File: src/rtl/tiny16_pkg.sv
// tiny16_pkg: shared definitions for the tiny16 sequencer.
//   - Opcode constants (instruction bits [15:12]).
//   - Sequencer state encodings.
//   - Bit positions of the instruction-register fields.
//   - is_defined_op(): true for opcodes the sequencer implements.
package tiny16_pkg;

    localparam logic [3:0] OP_NOP = 4'h0;
    localparam logic [3:0] OP_ALU = 4'h1;
    localparam logic [3:0] OP_LD  = 4'h3;
    localparam logic [3:0] OP_ST  = 4'h4;
    localparam logic [3:0] OP_LDI = 4'h5;
    localparam logic [3:0] OP_JMP = 4'h6;
    localparam logic [3:0] OP_HLT = 4'hF;

    typedef enum logic [2:0] {
        S_FETCH  = 3'd0,
        S_DECODE = 3'd1,
        S_EXEC   = 3'd2,
        S_MEM_WB = 3'd3,
        S_HALT   = 3'd4
    } state_t;

    // Instruction layout: [15:12] op, [11:8] dst, [7:4] src, [3:0] fn
    localparam int IR_OP_MSB  = 15;
    localparam int IR_OP_LSB  = 12;
    localparam int IR_DST_MSB = 11;
    localparam int IR_DST_LSB = 8;
    localparam int IR_SRC_MSB = 7;
    localparam int IR_SRC_LSB = 4;
    localparam int IR_FN_MSB  = 3;
    localparam int IR_FN_LSB  = 0;

    function automatic logic is_defined_op(input logic [3:0] op);
        logic ok;
        case (op)
            OP_NOP, OP_ALU, OP_LD, OP_ST, OP_LDI, OP_JMP, OP_HLT: ok = 1'b1;
            default:                                              ok = 1'b0;
        endcase
        return ok;
    endfunction

endpackage

File: src/rtl/tiny16_ctrl_if.sv
// tiny16_ctrl_if: memory, register-file and ALU port bundle of the tiny16 core.
//   master: the sequencer (drives strobes, addresses, selects, operands).
//   slave : the memory / register file / ALU side (returns read data,
//           register values and the ALU result).
interface tiny16_ctrl_if #(
    parameter int unsigned DATA_W = 16,
    parameter int unsigned ADDR_W = 8
);
    // memory read port
    logic              mem_out_en;
    logic [ADDR_W-1:0] mem_out_addr;
    logic [DATA_W-1:0] mem_out_data;
    // memory write port
    logic              mem_in_en;
    logic [ADDR_W-1:0] mem_in_addr;
    logic [DATA_W-1:0] mem_in_data;
    // register file
    logic [3:0]        rf_src_sel;
    logic [3:0]        rf_dst_sel;
    logic              rf_out_en;
    logic [DATA_W-1:0] rf_src;
    logic [DATA_W-1:0] rf_dst;
    logic              rf_in_en;
    logic [DATA_W-1:0] rf_in;
    // ALU
    logic [3:0]        alu_opcode;
    logic              alu_ar_flag;
    logic [DATA_W-1:0] alu_src1;
    logic [DATA_W-1:0] alu_src2;
    logic [DATA_W-1:0] alu_dst;

    modport master (
        output mem_out_en, mem_out_addr, mem_in_en, mem_in_addr, mem_in_data,
        output rf_src_sel, rf_dst_sel, rf_out_en, rf_in_en, rf_in,
        output alu_opcode, alu_ar_flag, alu_src1, alu_src2,
        input  mem_out_data, rf_src, rf_dst, alu_dst
    );

    modport slave (
        input  mem_out_en, mem_out_addr, mem_in_en, mem_in_addr, mem_in_data,
        input  rf_src_sel, rf_dst_sel, rf_out_en, rf_in_en, rf_in,
        input  alu_opcode, alu_ar_flag, alu_src1, alu_src2,
        output mem_out_data, rf_src, rf_dst, alu_dst
    );

endinterface

File: src/rtl/tiny16_ctrl.sv
// tiny16_ctrl: fetch/decode/execute sequencer of the tiny16 core.
//   clk, rst : clock, synchronous active-high reset
//   bus      : tiny16_ctrl_if.master (memory read/write, register file, ALU)
//   halted   : high while in HALT
//   illegal  : one-cycle pulse when an undefined opcode executes
// pc, ir and state are registered; all bus outputs are decoded
// combinationally from state and ir, and forced to zero while rst is high.
module tiny16_ctrl
    import tiny16_pkg::*;
#(
    parameter int unsigned       DATA_W   = 16,
    parameter int unsigned       ADDR_W   = 8,
    parameter logic [ADDR_W-1:0] RESET_PC = {ADDR_W{1'b0}}
) (
    input  logic          clk,
    input  logic          rst,
    tiny16_ctrl_if.master bus,
    output logic          halted,
    output logic          illegal
);

    state_t            state_q, state_d;
    logic [ADDR_W-1:0] pc_q, pc_d, pc_inc_s;
    logic [DATA_W-1:0] ir_q, ir_d;
    logic [3:0]        op_s, dst_s, src_s, fn_s;

    logic              mem_out_en_s, mem_in_en_s, rf_out_en_s, rf_in_en_s;
    logic              halted_s, illegal_s;
    logic [ADDR_W-1:0] mem_out_addr_s, mem_in_addr_s;
    logic [DATA_W-1:0] mem_in_data_s, rf_in_s, alu_src1_s, alu_src2_s;
    logic [3:0]        rf_src_sel_s, rf_dst_sel_s, alu_opcode_s;

    assign op_s     = ir_q[IR_OP_MSB:IR_OP_LSB];
    assign dst_s    = ir_q[IR_DST_MSB:IR_DST_LSB];
    assign src_s    = ir_q[IR_SRC_MSB:IR_SRC_LSB];
    assign fn_s     = ir_q[IR_FN_MSB:IR_FN_LSB];
    // natural ADDR_W-bit overflow gives the wrap to 0
    assign pc_inc_s = pc_q + {{(ADDR_W-1){1'b0}}, 1'b1};

    // Next-state, pc/ir update and output decode
    always_comb begin
        state_d        = state_q;
        pc_d           = pc_q;
        ir_d           = ir_q;
        mem_out_en_s   = 1'b0;
        mem_out_addr_s = {ADDR_W{1'b0}};
        mem_in_en_s    = 1'b0;
        mem_in_addr_s  = {ADDR_W{1'b0}};
        mem_in_data_s  = {DATA_W{1'b0}};
        rf_src_sel_s   = 4'h0;
        rf_dst_sel_s   = 4'h0;
        rf_out_en_s    = 1'b0;
        rf_in_en_s     = 1'b0;
        rf_in_s        = {DATA_W{1'b0}};
        alu_opcode_s   = 4'h0;
        alu_src1_s     = {DATA_W{1'b0}};
        alu_src2_s     = {DATA_W{1'b0}};
        halted_s       = 1'b0;
        illegal_s      = 1'b0;
        if (rst) begin
            // outputs stay at zero; the registers reload in always_ff
            state_d = S_FETCH;
        end else begin
            case (state_q)
                S_FETCH: begin
                    mem_out_en_s   = 1'b1;
                    mem_out_addr_s = pc_q;
                    state_d        = S_DECODE;
                end
                S_DECODE: begin
                    ir_d    = bus.mem_out_data;
                    pc_d    = pc_inc_s;
                    state_d = S_EXEC;
                end
                S_EXEC: begin
                    rf_src_sel_s = src_s;
                    rf_dst_sel_s = dst_s;
                    rf_out_en_s  = 1'b1;
                    illegal_s    = !is_defined_op(op_s);
                    state_d      = S_FETCH;
                    case (op_s)
                        OP_ALU: begin
                            alu_opcode_s = fn_s;
                            alu_src1_s   = bus.rf_dst;
                            alu_src2_s   = bus.rf_src;
                            rf_in_s      = bus.alu_dst;
                            rf_in_en_s   = 1'b1;
                        end
                        OP_LD: begin
                            mem_out_en_s   = 1'b1;
                            mem_out_addr_s = bus.rf_src[ADDR_W-1:0];
                            state_d        = S_MEM_WB;
                        end
                        OP_ST: begin
                            mem_in_en_s   = 1'b1;
                            mem_in_addr_s = bus.rf_src[ADDR_W-1:0];
                            mem_in_data_s = bus.rf_dst;
                        end
                        OP_LDI: begin
                            // immediate word sits right after the instruction
                            mem_out_en_s   = 1'b1;
                            mem_out_addr_s = pc_q;
                            pc_d           = pc_inc_s;
                            state_d        = S_MEM_WB;
                        end
                        OP_JMP: begin
                            pc_d = bus.rf_src[ADDR_W-1:0];
                        end
                        OP_HLT: begin
                            state_d = S_HALT;
                        end
                        default: begin
                            // NOP and undefined opcodes: nothing to do
                            state_d = S_FETCH;
                        end
                    endcase
                end
                S_MEM_WB: begin
                    rf_src_sel_s = src_s;
                    rf_dst_sel_s = dst_s;
                    rf_out_en_s  = 1'b1;
                    rf_in_s      = bus.mem_out_data;
                    rf_in_en_s   = 1'b1;
                    state_d      = S_FETCH;
                end
                S_HALT: begin
                    rf_src_sel_s = src_s;
                    rf_dst_sel_s = dst_s;
                    halted_s     = 1'b1;
                    state_d      = S_HALT;
                end
                default: begin
                    state_d = S_FETCH;
                end
            endcase
        end
    end

    // State, pc and ir registers
    always_ff @(posedge clk) begin
        if (rst) begin
            state_q <= S_FETCH;
            pc_q    <= RESET_PC;
            ir_q    <= {DATA_W{1'b0}};
        end else begin
            state_q <= state_d;
            pc_q    <= pc_d;
            ir_q    <= ir_d;
        end
    end

    assign bus.mem_out_en   = mem_out_en_s;
    assign bus.mem_out_addr = mem_out_addr_s;
    assign bus.mem_in_en    = mem_in_en_s;
    assign bus.mem_in_addr  = mem_in_addr_s;
    assign bus.mem_in_data  = mem_in_data_s;
    assign bus.rf_src_sel   = rf_src_sel_s;
    assign bus.rf_dst_sel   = rf_dst_sel_s;
    assign bus.rf_out_en    = rf_out_en_s;
    assign bus.rf_in_en     = rf_in_en_s;
    assign bus.rf_in        = rf_in_s;
    assign bus.alu_opcode   = alu_opcode_s;
    assign bus.alu_ar_flag  = 1'b0;
    assign bus.alu_src1     = alu_src1_s;
    assign bus.alu_src2     = alu_src2_s;
    assign halted           = halted_s;
    assign illegal          = illegal_s;

endmodule

File: src/flat_wrapper.sv
// flat-port wrapper written by rule: the top's interface ports become plain ports
module tiny16_ctrl_flat import tiny16_pkg::*;
#(
    parameter int unsigned       DATA_W   = 16,
    parameter int unsigned       ADDR_W   = 8,
    parameter logic [ADDR_W-1:0] RESET_PC = {ADDR_W{1'b0}}
)
  (clk, rst, halted, illegal, bus_mem_out_en, bus_mem_out_addr, bus_mem_in_en, bus_mem_in_addr, bus_mem_in_data, bus_rf_src_sel, bus_rf_dst_sel, bus_rf_out_en, bus_rf_in_en, bus_rf_in, bus_alu_opcode, bus_alu_ar_flag, bus_alu_src1, bus_alu_src2, bus_mem_out_data, bus_rf_src, bus_rf_dst, bus_alu_dst);
  tiny16_ctrl_if #(.DATA_W(DATA_W), .ADDR_W(ADDR_W)) bus_i ();
  input  logic clk;
  input  logic rst;
  output logic halted;
  output logic illegal;
  output wire logic [$bits(bus_i.mem_out_en)-1:0] bus_mem_out_en;
  output wire logic [$bits(bus_i.mem_out_addr)-1:0] bus_mem_out_addr;
  output wire logic [$bits(bus_i.mem_in_en)-1:0] bus_mem_in_en;
  output wire logic [$bits(bus_i.mem_in_addr)-1:0] bus_mem_in_addr;
  output wire logic [$bits(bus_i.mem_in_data)-1:0] bus_mem_in_data;
  output wire logic [$bits(bus_i.rf_src_sel)-1:0] bus_rf_src_sel;
  output wire logic [$bits(bus_i.rf_dst_sel)-1:0] bus_rf_dst_sel;
  output wire logic [$bits(bus_i.rf_out_en)-1:0] bus_rf_out_en;
  output wire logic [$bits(bus_i.rf_in_en)-1:0] bus_rf_in_en;
  output wire logic [$bits(bus_i.rf_in)-1:0] bus_rf_in;
  output wire logic [$bits(bus_i.alu_opcode)-1:0] bus_alu_opcode;
  output wire logic [$bits(bus_i.alu_ar_flag)-1:0] bus_alu_ar_flag;
  output wire logic [$bits(bus_i.alu_src1)-1:0] bus_alu_src1;
  output wire logic [$bits(bus_i.alu_src2)-1:0] bus_alu_src2;
  input wire logic [$bits(bus_i.mem_out_data)-1:0] bus_mem_out_data;
  input wire logic [$bits(bus_i.rf_src)-1:0] bus_rf_src;
  input wire logic [$bits(bus_i.rf_dst)-1:0] bus_rf_dst;
  input wire logic [$bits(bus_i.alu_dst)-1:0] bus_alu_dst;
  assign bus_mem_out_en = bus_i.mem_out_en;
  assign bus_mem_out_addr = bus_i.mem_out_addr;
  assign bus_mem_in_en = bus_i.mem_in_en;
  assign bus_mem_in_addr = bus_i.mem_in_addr;
  assign bus_mem_in_data = bus_i.mem_in_data;
  assign bus_rf_src_sel = bus_i.rf_src_sel;
  assign bus_rf_dst_sel = bus_i.rf_dst_sel;
  assign bus_rf_out_en = bus_i.rf_out_en;
  assign bus_rf_in_en = bus_i.rf_in_en;
  assign bus_rf_in = bus_i.rf_in;
  assign bus_alu_opcode = bus_i.alu_opcode;
  assign bus_alu_ar_flag = bus_i.alu_ar_flag;
  assign bus_alu_src1 = bus_i.alu_src1;
  assign bus_alu_src2 = bus_i.alu_src2;
  assign bus_i.mem_out_data = bus_mem_out_data;
  assign bus_i.rf_src = bus_rf_src;
  assign bus_i.rf_dst = bus_rf_dst;
  assign bus_i.alu_dst = bus_alu_dst;
  tiny16_ctrl #(.DATA_W(DATA_W), .ADDR_W(ADDR_W), .RESET_PC(RESET_PC)) u_core (.clk(clk), .rst(rst), .bus(bus_i), .halted(halted), .illegal(illegal));
endmodule
File: config.mk
export PLATFORM = ihp-sg13g2
export DESIGN_NAME = tiny16_ctrl_flat
export DESIGN_NICKNAME = d
export VERILOG_FILES = /design/src/rtl/tiny16_pkg.sv /design/src/rtl/tiny16_ctrl_if.sv /design/src/rtl/tiny16_ctrl.sv /design/src/flat_wrapper.sv
export SDC_FILE = /design/constraint.sdc
export NUM_CORES = 1
export LEC_CHECK = 0
export BUFFER_PORTS_ARGS = -buffer_cell sg13g2_buf_2
export CORE_MARGIN = 22
export CORE_UTILIZATION = 40
export DETAILED_ROUTE_END_ITERATION = 10
export PLACE_DENSITY = 0.74
export SETUP_SLACK_MARGIN = 0.15
export SLEW_MARGIN = 10
export SYNTH_ARGS = -nofsm -noshare
export SYNTH_HDL_FRONTEND = slang
export SYNTH_SLANG_ARGS = --single-unit
File: constraint.sdc
create_clock -name clk -period 1.1 [get_ports clk]
set_input_delay 0 -clock clk [delete_from_list [all_inputs] [get_ports clk]]
set_output_delay 0 -clock clk [all_outputs]
set_load 0.005 [all_outputs]
# After elaboration in Yosys (flattened, before gate mapping)
# Index checks and enable logic that the tools add are counted.
[totals]
latchBits = 0
n_memories = 0
mem_bits_ro = 0
ramBits = 0
reg_bits = 27
[op_classes]
n_eq_ne = 11
bitwise_logic = 0
n_addsub = 1
n_div = 0
multipliers = 0
shifts = 0
reduce_logical = 9
magnitude_cmp = 0
n_mux = 47
[ops]
columns = ["operator", "count"]
rows = [
  ["16-bit two-way mux", 11],
  ["8-bit case mux with 2 select lines", 4],
  ["8-bit two-way mux", 4],
  ["16-bit case mux with 2 select lines", 1],
  ["4-bit two-way mux", 7],
  ["1-bit two-way mux", 16],
  ["4-bit by 3-bit == test with 1-bit output, second input constant", 3],
  ["3-bit case mux with 4 select lines", 1],
  ["8-bit by 1-bit adder with 8-bit output, second input constant", 1],
  ["7-bit OR reduction", 1],
  ["3-bit by 2-bit == test with 1-bit output, second input constant", 2],
  ["3-bit case mux with 2 select lines", 1],
  ["4-bit by 1-bit == test with 1-bit output, second input constant", 1],
  ["4-bit by 2-bit == test with 1-bit output, second input constant", 1],
  ["4-bit == test, second input constant", 1],
  ["4-bit logical NOT", 1],
  ["1-bit case mux with 2 select lines", 2],
  ["2-bit OR reduction", 2],
  ["3-bit by 1-bit == test with 1-bit output, second input constant", 1],
  ["3-bit == test, second input constant", 1],
  ["3-bit logical NOT", 1],
  ["3-bit != test, second input constant", 1],
  ["3-bit OR reduction", 1],
  ["2-bit AND reduction", 1],
  ["2 further kinds", 2],
]

# Longest topological paths before layout
# Gate-level depths: netlist of run 1.
[depth]
ltp_word = 8
ltp_mapped = 9
depth_no_buf = 5

# Worst setup path after synthesis of run 1
# No wires, ideal clock.
[synth_path]
path_kind = "reg-to-reg"
from = "reg u_core.ir_q[15]"
to = "reg u_core.pc_q[4]"
period_less_slack_ns = 1.061
setup_slack_ns = 0.039
arrival_time_ns = 0.923
stages_incl_launch_ff = 6
path_cell_list = "dfrbpq_1 nand2b_2 or3_2 a21oi_1 nand2_1 a221oi_1"
[synth_via]
elab_chain_cells = 3
elab_cells_between_ends = 6
classes_between = "eq/ne: 3; mux: 2; reduce/logical: 1"
[synth_lines]
columns = ["element", "line", "text"]
rows = [
  ["start, declared", "tiny16_ctrl.sv:24", "logic [DATA_W-1:0] ir_q, ir_d;"],
  ["start signal, assigned", "tiny16_ctrl.sv:144", "ir_q <= {DATA_W{1'b0}};"],
  ["start signal, assigned", "tiny16_ctrl.sv:148", "ir_q <= ir_d;"],
  ["4-bit by 3-bit == test with 1-bit output", "tiny16_ctrl.sv:81", "case (op_s)"],
  ["8-bit case mux with 2 select lines or 3-bit != test (tied branches)", "-", ""],
  ["8-bit case mux with 2 select lines or 2-bit AND reduction (tied branches)", "-", ""],
  ["end signal, assigned", "tiny16_ctrl.sv:147", "pc_q <= pc_d;"],
  ["end, declared", "tiny16_ctrl.sv:23", "logic [ADDR_W-1:0] pc_q, pc_d, pc_inc_s;"],
]
# Several ways; a longest one is shown, not always the timed one.
# A chain may end at the register's enable or synchronous reset.

# Worst setup path in the final report of run 1
[layout_path]
from = "reg u_core.state_q[0]"
to = "out bus_mem_in_addr[0]"
[layout_via]
elab_chain_cells = 3
[layout_lines]
columns = ["element", "line", "text"]
rows = [
  ["start, declared", "tiny16_ctrl.sv:22", "state_t state_q, state_d;"],
  ["start signal, assigned", "tiny16_ctrl.sv:146", "state_q <= state_d;"],
  ["3-bit by 2-bit == test with 1-bit output", "tiny16_ctrl.sv:64", "case (state_q)"],
  ["8-bit two-way mux", "tiny16_ctrl.sv:64", ""],
  ["8-bit two-way mux", "tiny16_ctrl.sv:60", "if (rst) begin"],
  ["end, declared", "flat_wrapper.sv:17", "output wire logic [$bits(bus_i.mem_in_addr)-1:0] bus_mem_in_addr;"],
]
# No other way between the ends.

==> results of run 1 <==
## final cells by class
class | instances | area [µm²] | area share [%]
inverters | 13 | 83.5 | 1.15
clock buffers | 7 | 87.1 | 1.20
clock inverters | 1 | 5.44 | 0.0753
tie cells | 28 | 203 | 2.81
multi-input cells | 243 | 2500 | 34.6
repair buffers | 256 | 3020 | 41.7
flip-flops and latches | 27 | 1330 | 18.4
## cell families (layout without fill, tap and decap cells)
group	Yosys count	in the layout	synth area share, %
other	2	28	0.363
buffers and inverters	37	277	10.1
AOI/OAI and AO/OA	66	66	16.4
xor gates and xnor gates	5	5	1.81
DFF	27	27	33.0
and+or+nand+nor	172	172	38.3
## cells in the mapped netlist, drive strengths merged, types with 3 or more instances
cell type   n  area (µm²)
and2       75         680
nand2      38         276
dfrbpq     27        1320
a21oi      25         227
a22oi      24         260
buf        24         332
nor2       24         174
o21ai      14         127
inv        13        70.8
nand2b      7        85.3
nand3       7        63.5
nor2b       5        45.4
nor4        4        65.3
xor2        4        58.1
a221oi      3        43.5
nor3        3        27.2
## critical path: stages (launching register included)
cell and delay, ns:
sg13g2_dfrbpq_2 0.19, sg13g2_nand2b_2 0.13, sg13g2_nand2b_2 0.15, sg13g2_nor4_2 0.16, sg13g2_buf_8 0.14, sg13g2_buf_8 0.08, sg13g2_and2_1 0.09, sg13g2_buf_2 0.08
## worst paths after layout
path | startpoint | endpoint | slack (ns) | depth (start not counted)
worst max-delay path | u_core.state_q[0]$_SDFF_PP0_ | bus_mem_in_addr[0] | -0.11 | 7
worst min-delay path | bus_rf_src[0] | u_core.pc_q[0]$_SDFFE_PP0P_ | 0.01 | 3
worst max register to register | u_core.state_q[0]$_SDFF_PP0_ | u_core.pc_q[6]$_SDFFE_PP0P_ | -0.07 | 8
worst min register to register | u_core.ir_q[0]$_SDFFE_PP0P_ | u_core.ir_q[0]$_SDFFE_PP0P_ | 0.31 | 2
## layout by cell type, fill, tap and decap left out, types with 2 or more instances in the layout
cell type,synthesis,layout
sg13g2_buf_2,3,170
sg13g2_and2_1,75,71
sg13g2_buf_1,10,34
sg13g2_buf_8,8,27
sg13g2_tiehi,1,27
sg13g2_a22oi_1,24,24
sg13g2_dfrbpq_1,27,22
sg13g2_nand2_1,38,20
sg13g2_nor2_1,24,18
sg13g2_nand2_2,0,18
sg13g2_a21oi_2,0,18
sg13g2_dlygate4sd3_1,0,16
sg13g2_o21ai_1,14,14
sg13g2_inv_1,13,13
sg13g2_buf_4,3,10
sg13g2_nand3_1,7,7
sg13g2_a21oi_1,25,7
sg13g2_nor2_2,0,6
sg13g2_buf_16,0,6
sg13g2_nand2b_2,4,5
sg13g2_dfrbpq_2,0,5
sg13g2_and2_2,0,4
sg13g2_nor2b_2,0,4
sg13g2_xor2_1,4,4
sg13g2_nor4_2,2,3
sg13g2_a221oi_1,3,3
sg13g2_nor3_2,0,2
sg13g2_nand2b_1,3,2
sg13g2_and4_1,2,2
sg13g2_nand4_1,2,2
sg13g2_nand3b_1,2,2
## sequential cells by signal (all words and copies together), names as in the netlist
register and count:
u_core.pc_q 8, u_core.state_q 3, u_core.ir_q 16
## metal layers
layer,share of wire (%),routed length [µm],vias to the layer above,global-route usage (%)
Metal4,3.6,538,3,0
Metal1,-,-,1563,-
Metal3,41,6110,81,13.7
Metal2,56,8330,1416,24.2
Metal5,0.080,12,-,0
## timing repair
| item | CTS | global route |
|---|---|---|
| hold buffers | 15 | 1 |
| setup buffers | 25 | 10 |
| hold endpoints to repair | 15 | 1 |
| cloned | 0 | 0 |
| gates resized for setup | 72 | 59 |
| pin swaps | 49 | 58 |
| setup endpoints to repair | 118 | 122 |
## report_power, final
| part | internal, mW | switching, mW |
|---|---|---|
| Clock | 0.192 | 0.223 |
| Sequential | 1.39 | 0.0206 |
| Combinational | 0.295 | 0.246 |
==> results.txt, run 1 <==
STA classifies the critical path endpoint as an output pin. The number of pins with negative max-slew slack in the final report came out at 0. The number of top-level pins came out at 165. The final antenna-violating net count came out at 0. The fraction of final layout cells with drive strength greater than 1 came out at 48.7%. The iteration-0 DRC count of the detailed router came out at 182.

In this run the worst hold path is classified as input port to register. Across all layers, the routed design uses 3,063 vias. The number of DRC violations after detailed routing came out at 0. The chip height came out at 144 µm. The peak clock frequency supported by timing is 826 MHz. The number of sinks driven by the clock tree is 27. The final reports fail on setup timing. The area of the mapped netlist came out at 4000 µm². Sequential elements use 33.0% of the synthesized area. Setup repair after global routing could not meet its margin everywhere.

Final hold analysis gives a worst-case slack of 0.0145 ns. Data on the critical path arrives at its endpoint at 1.21 ns. The reported max-cap violation count came out at 0. The layout-stage area growth over the synthesis result is 80.6%.

The final clock period utilization by the worst path came out at 110%. The HPWL reported at the end of detailed placement is 11.5 mm. The utilization after layout is 73.7%. The required time of the worst setup path is 1.10 ns.

The well tap count came out at 0. The core outline area is 9810 µm². The clock tree from TritonCTS is built. The run finished, with violations left. The total overflow left after global routing is 0.

At the pin with the least slew margin, the transition time is 0.225 ns. The final-report hold violation count came out at 0. The clock reaches the later pin of the worst-skew pair after 0.20 ns.

The startpoint type of the worst setup path is a register. The power density over cell area came out at 327 nW/µm². The number of input and output port buffers inserted came out at 163. The maximum fanout along the worst path is 8. The number of inserted filler cells in the final layout is 448.

The count of warnings emitted by yosys came out at 1. The post-placement cell count came out at 516. The number of max-fanout violations in the final report came out at 0.

The number of buffers on the longest clock path came out at 2. For this run, the leading register cell type out of synthesis is sg13g2_dfrbpq_1. The clock tree synthesis step divided the H-tree into 2 levels. The initial utilization of the core area, before any placement, comes to 40.8%. The antenna cell count is 0. In the post-route analysis, the smallest setup slack over all paths is -0.111 ns. The horizontal extent of the die came out at 144 µm.

The leakage component of the power came out at 234 nW. The placer's final routability congestion estimate is 0.627. Synthesis produced 309 cells. The post-route minimum period is 1.21 ns. The number of optimization iterations in the first detailed-route pass is 4.

The area of the die came out at 20,800 µm². The number of vias per cell after detailed routing is 5.33. The post-route cell area is 7230 µm². The setup-violating endpoint count in the final report came out at 99.

The row count came out at 26. The synthesized design contains 27 register bits. The clock skew is 0.00732 ns. The tightest slew margin relative to the limit came out at 91.0%. The net count of the finished layout is 640. The maximum number of pins on one net before global-route repair came out at 9.

The worst-case vdd ir drop came out at 10.3 mV. Wires add up to 15.0 mm. A synthesized cell averages 13.0 µm².

The type of the worst setup path is register to output pin. The finished layout holds 575 standard cells, fillers aside. The via count of the first global-routing pass is 2,963.

Adding up every negative setup slack in the final design gives -6.92 ns. The number of distinct library cell variants in the gate-level netlist after synthesis is 30. Clock-pin slew was measured on the worst setup and hold paths at 0.05 ns. The first global-routing pass estimated 21.7 mm of wire. Counting the buffers created by CTS gives 5. The total power is 2.36 mW. The mean routed wirelength per cell is 26.1 µm. The cell area after placement came out at 5750 µm². The global routing usage summed across all routing layers came out at 9.15%. The initial antenna violation count is 0. CTS placed an instance of sg13g2_buf_4 at the clock tree root. Timing analysis after detailed placement gives a worst setup slack of -0.0652 ns.
No activity file was read; power rests on OpenSTA's default activity.
==> inputs of run 2 (changes only) <==
Settings changed: CORE_UTILIZATION 40 to 49, CTS_BUF_LIST from default to sg13g2_buf_2, PLACE_DENSITY 0.74 to 0.86.
Clock period 1.1 ns to 1.57 ns, I/O delays scaled along.
==> run 2 against run 1 <==
  * The flow now finishes without violations
  * Total power is 38% lower
  * Final cell count down 7.0%
  * Clock-buffer cell count is 2 lower
  * Core utilization up 3.6 points
  * Worst setup slack better by 0.33 ns
  * Wire length shrank 3.8%
  * First-iteration DRC count rose by 9.9%
  * Sequential share of layout area up 3.4 points
  * Largest cell class is now multi-input combinational cells
  * Non-clock buffer count shrank 38
  * Critical path depth fell by 1
==> results.txt, run 2 (synthesis results as in run 1) <==
The clock-pin slew on the worst setup and hold paths came out at 0.09 ns (was 0.05 ns). The peak clock frequency supported by timing came out at 742 MHz. The number of DRC violations after detailed routing came out at 0 (unchanged). The row count came out at 23 (was 26). The cell area after placement is 5550 µm² (was 5750 µm²). The leading cell type in the layout, fill and taps excluded was sg13g2_buf_2 (unchanged). The origin of the worst min-delay path is bus_rf_src[3] (was bus_rf_src[0]). The number of top-level pins came out at 165 (unchanged). The final antenna-violating net count came out at 0 (unchanged). The hold-critical path endpoint was u_core.pc_q[3]$_SDFFE_PP0P_ (was u_core.pc_q[0]$_SDFFE_PP0P_). Result of the run: finished clean (was finished, violations left).

The combinational share of power came out at 17.3% (was 22.9%). The tightest slew margin relative to the limit is 89.0% (was 91.0%). The mean routed wirelength per cell was 27.0 µm (was 26.1 µm). The core outline area came to 7850 µm² (was 9810 µm²). The HPWL reported at the end of detailed placement came out at 11.3 mm (was 11.5 mm). The vias after detailed routing is 2,909 (was 3,063).

The number of sinks driven by the clock tree was 27 (unchanged). The number of pins with negative max-slew slack in the final report came out at 0 (unchanged). The global routing usage summed across all routing layers came out at 10.4% (was 9.15%). The clock skew is 0.00922 ns (was 0.00732 ns).

The sum of overflow across all layers after global routing is 0 (unchanged). The chip height is 134 µm (was 144 µm). The library cell used as clock root buffer is sg13g2_buf_2 (was sg13g2_buf_4). The setup-violating endpoint count in the final report came out at 0 (was 99). The kind of end point of the critical path is an output pin (unchanged). The clock network fraction of total power is 15.3% (was 17.6%). The net count of the finished layout came out at 602 (was 640). The area of the die came out at 18,100 µm² (was 20,800 µm²). The fraction of final layout cells with drive strength greater than 1 came out at 36.8% (was 48.7%).

The hold slack is 0.0118 ns (was 0.0145 ns). The power density over cell area came out at 240 nW/µm² (was 327 nW/µm²). The worst reg-to-reg path cell count came out at 7 (was 8). The number of buffers on the longest clock path came to 2 (unchanged). The number of input and output port buffers inserted is 163 (unchanged). The endpoint of the lowest-slack register-to-register path is u_core.pc_q[1]$_SDFFE_PP0P_ (was u_core.pc_q[6]$_SDFFE_PP0P_). The insertion delay of the later-clocked pin in the worst-skew pair is 0.22 ns (was 0.20 ns).

The maximum number of pins on one net before global-route repair came to 9 (unchanged). The worst path arrival time came out at 1.35 ns (was 1.21 ns). The sequential standard cell area came out at 1330 µm² (about the same). The initial antenna violation count came out at 0 (unchanged). The internal power summed over all cells came to 1.15 mW (was 1.87 mW). The type of the worst setup path was register to output pin (unchanged). The proportion of total power due to net switching was 20.9% (was 20.7%). The via count of the first global-routing pass is 2,703 (was 2,963). The startpoint type of the worst setup path is a register (unchanged). The cell depth of the worst hold path is 3 (unchanged). The worst-case vdd ir drop came to 4.10 mV (was 10.3 mV). The final-report hold violation count came out at 0 (unchanged). Setup repair after global routing missed its margin: yes (unchanged).

The clock tree from TritonCTS was built (unchanged). The measured slew at the worst slew-check pin is 0.275 ns (was 0.225 ns). The minimum setup slack among reg-to-reg paths came out at 0.23 ns (was -0.07 ns). The first-pass GRT wire length came out at 20.1 mm (was 21.7 mm). The maximum fanout along the worst path was 7 (was 8). The flip-flop count of the largest register after layout is 16 (unchanged). The total negative setup slack is 0 ns (was -6.92 ns).

The layout-stage area growth over the synthesis result came out at 51.5% (was 80.6%). The number of optimization iterations in the first detailed-route pass came out at 4 (unchanged). The number of H-tree levels is 2 (unchanged). The required time of the worst setup path is 1.57 ns (was 1.10 ns). The post-route cell area is 6070 µm² (was 7230 µm²).

The horizontal extent of the die came out at 134 µm (was 144 µm). The register with the most flip-flops is u_core.ir_q (unchanged). The iteration-0 DRC count of the detailed router is 200 (was 182). The reported max-cap violation count is 0 (unchanged). The well tap count came out at 0 (unchanged). Largest registers ranked by flip-flop count: u_core.ir_q (16), u_core.pc_q (8), u_core.state_q (3) (unchanged).

The post-route minimum period came out at 1.35 ns. The antenna cell count came out at 0 (unchanged). The final clock period utilization by the worst path came out at 85.9%.

The type of the worst min-delay path is input port to register (unchanged). The number of inserted filler cells in the final layout is 363 (was 448). The placer's final routability congestion estimate came out at 0.594 (was 0.627).

The leakage component of the power came out at 154 nW (was 234 nW). The reg-to-reg critical path startpoint is u_core.state_q[0]$_SDFF_PP0_ (unchanged). The area occupied by multi-input gates came to 2300 µm² (was 2500 µm²). The effective utilization at floorplan was 51.0% (was 40.8%). Top library cells by usage in the layout, fill and taps aside: sg13g2_buf_2 (173), sg13g2_and2_1 (73), sg13g2_nand2_1 (38) (was sg13g2_buf_2 (170), sg13g2_and2_1 (71), sg13g2_buf_1 (34)). The power share of the sequential group is 67.4% (was 59.6%). The total routed wirelength came out at 14.4 mm (was 15.0 mm).

The total CTS buffers is 5 (unchanged). The reported net switching power came out at 0.305 mW (was 0.490 mW). The number of max-fanout violations in the final report came out at 0 (unchanged).

The number of vias per cell after detailed routing is 5.44 (was 5.33).
[run 2: worst max-delay path by stage]
stage	to	startpoint	cells after the start	slack [ns]
detailed placement	u_core.pc_q[1]$_SDFFE_PP0P_	u_core.state_q[1]$_SDFF_PP0_	6	0.24
global placement	bus_alu_src2[5]	u_core.ir_q[13]$_SDFFE_PP0P_	7	0.29
finish	bus_mem_out_en	u_core.ir_q[13]$_SDFFE_PP0P_	6	0.22
floorplan	u_core.pc_q[4]$_SDFFE_PP0P_	u_core.ir_q[15]$_SDFFE_PP0P_	5	0.51
global route	bus_alu_src1[6]	u_core.ir_q[12]$_SDFFE_PP0P_	7	0.12
CTS	bus_alu_src2[2]	u_core.ir_q[13]$_SDFFE_PP0P_	7	0.16
[run 2: critical path, cell delays in order, from the launching register on]
cell and delay (ns):
sg13g2_dfrbpq_2 0.21, sg13g2_buf_1 0.14, sg13g2_buf_1 0.18, sg13g2_xor2_1 0.15
sg13g2_nand3_1 0.19, sg13g2_a21oi_1 0.14, sg13g2_buf_2 0.11
[run 2: final cells by class]
| class | count | area share [%] |
|---|---|---|
| clock buffer | 5 | 0.748 |
| sequential | 27 | 21.9 |
| timing repair buffer | 218 | 34.9 |
| clock inverter | 1 | 0.0897 |
| tie | 28 | 3.35 |
| multi-input combinational | 243 | 37.9 |
| inverter | 13 | 1.17 |
[run 2: power by group through the flow]
| stage | Sequential, mW | Clock, mW | Combinational [mW] |
|---|---|---|---|
| final | 0.981 | 0.223 | 0.252 |
| after global routing | 0.981 | 0.246 | 0.275 |
| after CTS | 0.981 | 0.219 | 0.234 |
| after detailed placement | 1.00 | 0 | 0.207 |
| after global placement | 1.00 | 0 | 0.202 |
| after floorplan | 0.995 | 0 | 0.114 |
[run 2: metal layers]
metal / share of wire (%) / wire [µm] / vias up / GRT usage (%)
Metal4: 5.6 / 802 / 0 / 0.133
Metal1: - / - / 1474 / -
Metal5: 0 / 0 / - / 0
Metal2: 59 / 8560 / 1293 / 30.5
Metal3: 35 / 5050 / 142 / 13.2
[run 2: stage by stage]
| stage | cells | power (mW) | utilization, % | worst slack [ns] |
|---|---|---|---|---|
| after floorplan | 335 | 1.11 | - | 0.509 |
| after global placement | 503 | 1.20 | 70.7 | 0.291 |
| after detailed placement | 503 | 1.21 | 70.7 | 0.239 |
| after CTS | 528 | 1.43 | 75.6 | 0.159 |
| after global routing | 535 | 1.50 | 77.3 | 0.123 |
| final | 535 | 1.45 | 77.3 | 0.222 |
[run 2: repair_timing]
action	4_1_cts	5_1_grt
hold buffers	16	0
pin swaps	2	1
setup buffers	3	7
resized for setup	5	19
endpoints found under the setup margin	77	83
hold endpoints to repair	16	0
==> inputs of run 3 (changes only) <==
Settings changed: ABC_AREA from default to 1.
==> run 3 against run 2 <==
  * Largest cell class unchanged
  * Synthesized cell count grew 15%
  * Critical endpoint is now bus_mem_in_data[7]
  * Die area grew 0.28%
  * Sequential share of layout area decreased by 0.18 points
  * Highest routed layer unchanged
  * Critical path type unchanged
==> results.txt, run 3 <==
The number of synthesized register bits is 27 (unchanged). The register with the most flip-flops is u_core.ir_q (unchanged). The horizontal extent of the die was 135 µm (was 134 µm). The chip height came out at 135 µm (was 134 µm). The most common cell in the netlist was sg13g2_inv_1 (was sg13g2_and2_1).

The number of pins with negative max-slew slack in the final report came to 0 (unchanged). The worst setup slack after placement came out at 0.329 ns (was 0.239 ns). The clock tree from TritonCTS is built (unchanged). The part of the Yosys area used for sequential elements is 32.9% (was 33.0%). The maximum fanout along the worst path is 6 (was 7). The setup-violating endpoint count in the final report is 0 (unchanged). The number of DRC violations after detailed routing came out at 0 (unchanged). The count of warnings emitted by yosys came to 1 (unchanged).

The net count of the finished layout is 647 (was 602). The reported max-cap violation count came to 0 (unchanged). The number of vias per cell after detailed routing came out at 5.32 (was 5.44).

The flip-flop count of the largest register after layout is 16 (unchanged). The area of the mapped netlist came out at 4020 µm² (was 4000 µm²). The cell area after placement is 5720 µm² (was 5550 µm²).

The final worst slack is 0.252 ns (was 0.222 ns). The post-layout instance count excluding filler cells is 580 (was 535). The core outline area came out at 7850 µm² (unchanged). Setup repair after global routing missed its margin: yes (unchanged). Result of the run: finished clean (unchanged). The origin of the worst min-delay path is bus_mem_out_data[7] (was bus_rf_src[3]). The library cell used as clock root buffer was sg13g2_buf_2 (unchanged). The peak clock frequency supported by timing is 759 MHz (was 742 MHz). The insertion delay of the later-clocked pin in the worst-skew pair is 0.21 ns (was 0.22 ns). The final clock period utilization by the worst path was 83.9% (was 85.9%). The utilization after layout came out at 78.1% (was 77.3%).

The fraction of final layout cells with drive strength greater than 1 came out at 35.5% (was 36.8%). The timing startpoint of the critical path is u_core.state_q[1]$_SDFF_PP0_ (was u_core.ir_q[13]$_SDFFE_PP0P_). The reg-to-reg critical path startpoint is u_core.state_q[1]$_SDFF_PP0_ (was u_core.state_q[0]$_SDFF_PP0_). The post-route minimum period is 1.32 ns (was 1.35 ns).

The placer's final routability congestion estimate is 0.604 (was 0.594). The type of the worst min-delay path is input port to register (unchanged). The startpoint type of the worst setup path is a register (unchanged). The dominant synthesized flop cell was sg13g2_dfrbpq_1 (unchanged). The power density over cell area is 248 nW/µm² (was 240 nW/µm²). The first-pass GRT wire length is 20.8 mm (was 20.1 mm). The global routing usage summed across all routing layers is 10.3% (was 10.4%). The number of optimization iterations in the first detailed-route pass is 4 (unchanged). Largest registers ranked by flip-flop count: u_core.ir_q (16), u_core.pc_q (8), u_core.state_q (3) (unchanged). The well tap count came to 0 (unchanged). The portion of netlist area occupied by mux cells is 0% (unchanged). The iteration-0 DRC count of the detailed router came out at 164 (was 200). The hold slack came out at 0.00443 ns (was 0.0118 ns). The total negative setup slack is 0 ns (unchanged).

The total routed wirelength came to 14.1 mm (was 14.4 mm). The Metal3 routed wirelength came out at 6.16 mm (was 5.05 mm). The leading cell type in the layout, fill and taps excluded is sg13g2_buf_2 (unchanged). The length of routed wiring on Metal2 came to 7.25 mm (was 8.56 mm). The number of distinct library cell variants in the gate-level netlist after synthesis came out at 25 (was 30). The number of H-tree levels came out at 2 (unchanged). The HPWL reported at the end of detailed placement came to 11.5 mm (was 11.3 mm). The post-route cell area was 6130 µm² (was 6070 µm²).

The dominant combinational cell family by area after synthesis is simple AND/OR/NAND/NOR gates (unchanged). The final-report hold violation count came out at 0 (unchanged). The required time of the worst setup path came out at 1.57 ns (about the same). The cell type with the largest total area after synthesis is sg13g2_dfrbpq_1 (unchanged). The mean routed wirelength per cell came out at 24.4 µm (was 27.0 µm). The maximum number of pins on one net before global-route repair was 9 (unchanged).

The type of the worst setup path is register to output pin (unchanged). The number of buffers on the longest clock path is 2 (unchanged). The total CTS buffers came to 5 (unchanged). The post-synthesis xor/xnor area fraction came out at 0% (was 1.81%). The initial antenna violation count came out at 0 (unchanged).

The leakage component of the power is 148 nW (was 154 nW). The tightest slew margin relative to the limit came to 87.5% (was 89.0%). The number of max-fanout violations in the final report was 0 (unchanged). The area fraction in and, or, nand and nor cells after synthesis came out at 35.0% (was 38.3%). The top-area cell type share of the netlist area came out at 32.9% (was 33.0%). The number of sinks driven by the clock tree was 27 (unchanged).

The post-placement cell count was 551 (was 503). The kind of end point of the critical path is an output pin (unchanged). The clock-pin slew on the worst setup and hold paths was 0.08 ns (was 0.09 ns).

Top library cells by usage in the layout, fill and taps aside: sg13g2_buf_2 (172), sg13g2_inv_1 (58), sg13g2_nor2_1 (48) (was sg13g2_buf_2 (173), sg13g2_and2_1 (73), sg13g2_nand2_1 (38)). The row count is 23 (unchanged). The number of top-level pins came out at 165 (unchanged). The final antenna-violating net count is 0 (unchanged).

Most area-consuming cells after synthesis: sg13g2_dfrbpq_1 (33%), sg13g2_nor3_1 (9.5%), sg13g2_nor2_1 (8.8%) (was sg13g2_dfrbpq_1 (33%), sg13g2_and2_1 (17%), sg13g2_nand2_1 (6.9%)). The clock skew came out at 0.00534 ns (was 0.00922 ns). The total power came out at 1.52 mW (was 1.45 mW). The layout-stage area growth over the synthesis result is 52.3% (was 51.5%). The worst path arrival time is 1.32 ns (was 1.35 ns). Ranking of synthesized cells by instance count: sg13g2_inv_1 (58), sg13g2_nor2_1 (49), sg13g2_nor3_1 (42) (was sg13g2_and2_1 (75), sg13g2_nand2_1 (38), sg13g2_dfrbpq_1 (27)). The gate count after technology mapping is 354 (was 309).

The sum of overflow across all layers after global routing was 0 (unchanged). The post-synthesis average cell area came out at 11.4 µm² (was 13.0 µm²). The vias after detailed routing was 3,083 (was 2,909). The area of the die came to 18,100 µm² (about the same). The worst-case vdd ir drop is 4.17 mV (was 4.10 mV). The number of input and output port buffers inserted was 163 (unchanged). The synthesized-area fraction occupied by ao, oa, aoi and oai cells came out at 17.9% (was 16.4%).

The routed length on Metal4 is 727 µm (was 802 µm). The measured slew at the worst slew-check pin is 0.313 ns (was 0.275 ns). The via count of the first global-routing pass was 3,064 (was 2,703). The antenna cell count came to 0 (unchanged). The effective utilization at floorplan is 51.2% (was 51.0%).
## run 3: changes by cell type in the layout (fill, tap and decap cells not counted), moves of 5 or more
cell and delta:
sg13g2_nor2_2 +15, sg13g2_nor3_1 +39, sg13g2_o21ai_1 +16, sg13g2_a22oi_1 -8, sg13g2_inv_1 +44, sg13g2_and3_1 +7
sg13g2_nor2_1 +25, sg13g2_inv_2 +5, sg13g2_nand2_1 -11, sg13g2_and2_1 -72, sg13g2_nand2b_2 -5, sg13g2_nand3_1 +7
## run 3: what timing repair did
item                                    in CTS  in global routing
endpoints found under the setup margin      33                 54
hold buffers                                13                  1
setup buffers                                5                  4
pin swaps                                    3                  2
hold endpoints to repair                    14                  1
resized for setup                            0                 18
## run 3: area by class of cell
type,count,area [µm²]
repair buffers,215,2020
inverters,65,379
flip-flops and latches,27,1330
tie cells,28,203
clock buffers,5,45.4
multi-input cells,239,2140
clock inverters,1,5.44
fillers,374,1720
## run 3: worst max-delay path, stage by stage (launching register included)
cell and delay (ns):
sg13g2_dfrbpq_2 0.23, sg13g2_inv_2 0.05, sg13g2_nor3_2 0.16, sg13g2_inv_2 0.07
sg13g2_nor2_2 0.09, sg13g2_inv_4 0.06, sg13g2_nor2_2 0.08, sg13g2_inv_2 0.06
sg13g2_buf_1 0.14, sg13g2_nor2_2 0.07, sg13g2_buf_2 0.09
## run 3: worst paths after layout
path | endpoint | slack [ns] | cells past startpoint
max reg2reg | u_core.pc_q[2]$_SDFFE_PP0P_ | 0.28 | 8
min | u_core.ir_q[7]$_SDFFE_PP0P_ | 0.004 | 3
max | bus_mem_in_data[7] | 0.25 | 10
min reg2reg | u_core.pc_q[3]$_SDFFE_PP0P_ | 0.31 | 2
## run 3: power by group
group / internal (mW) / switching [mW] / total (mW)
clock network: 0.0664 / 0.146 / 0.212
registers: 0.983 / 0.0163 / 1.00
logic: 0.125 / 0.182 / 0.307
## run 3: cell families (layout without fill, tap and decap cells)
logic type / Yosys count / in the layout
AOI/OAI and AO/OA: 76 / 76
buffers and inverters: 86 / 286
DFF: 27 / 27
other: 2 / 28
and+or+nand+nor: 163 / 163
## run 3: layer usage
layer / part of all wire, % / track usage (%) / vias up
Metal1: - / - / 1596
Metal5: 0 / 0 / -
Metal4: 5.1 / 0.765 / 0
Metal3: 44 / 15.8 / 113
Metal2: 51 / 26.3 / 1374
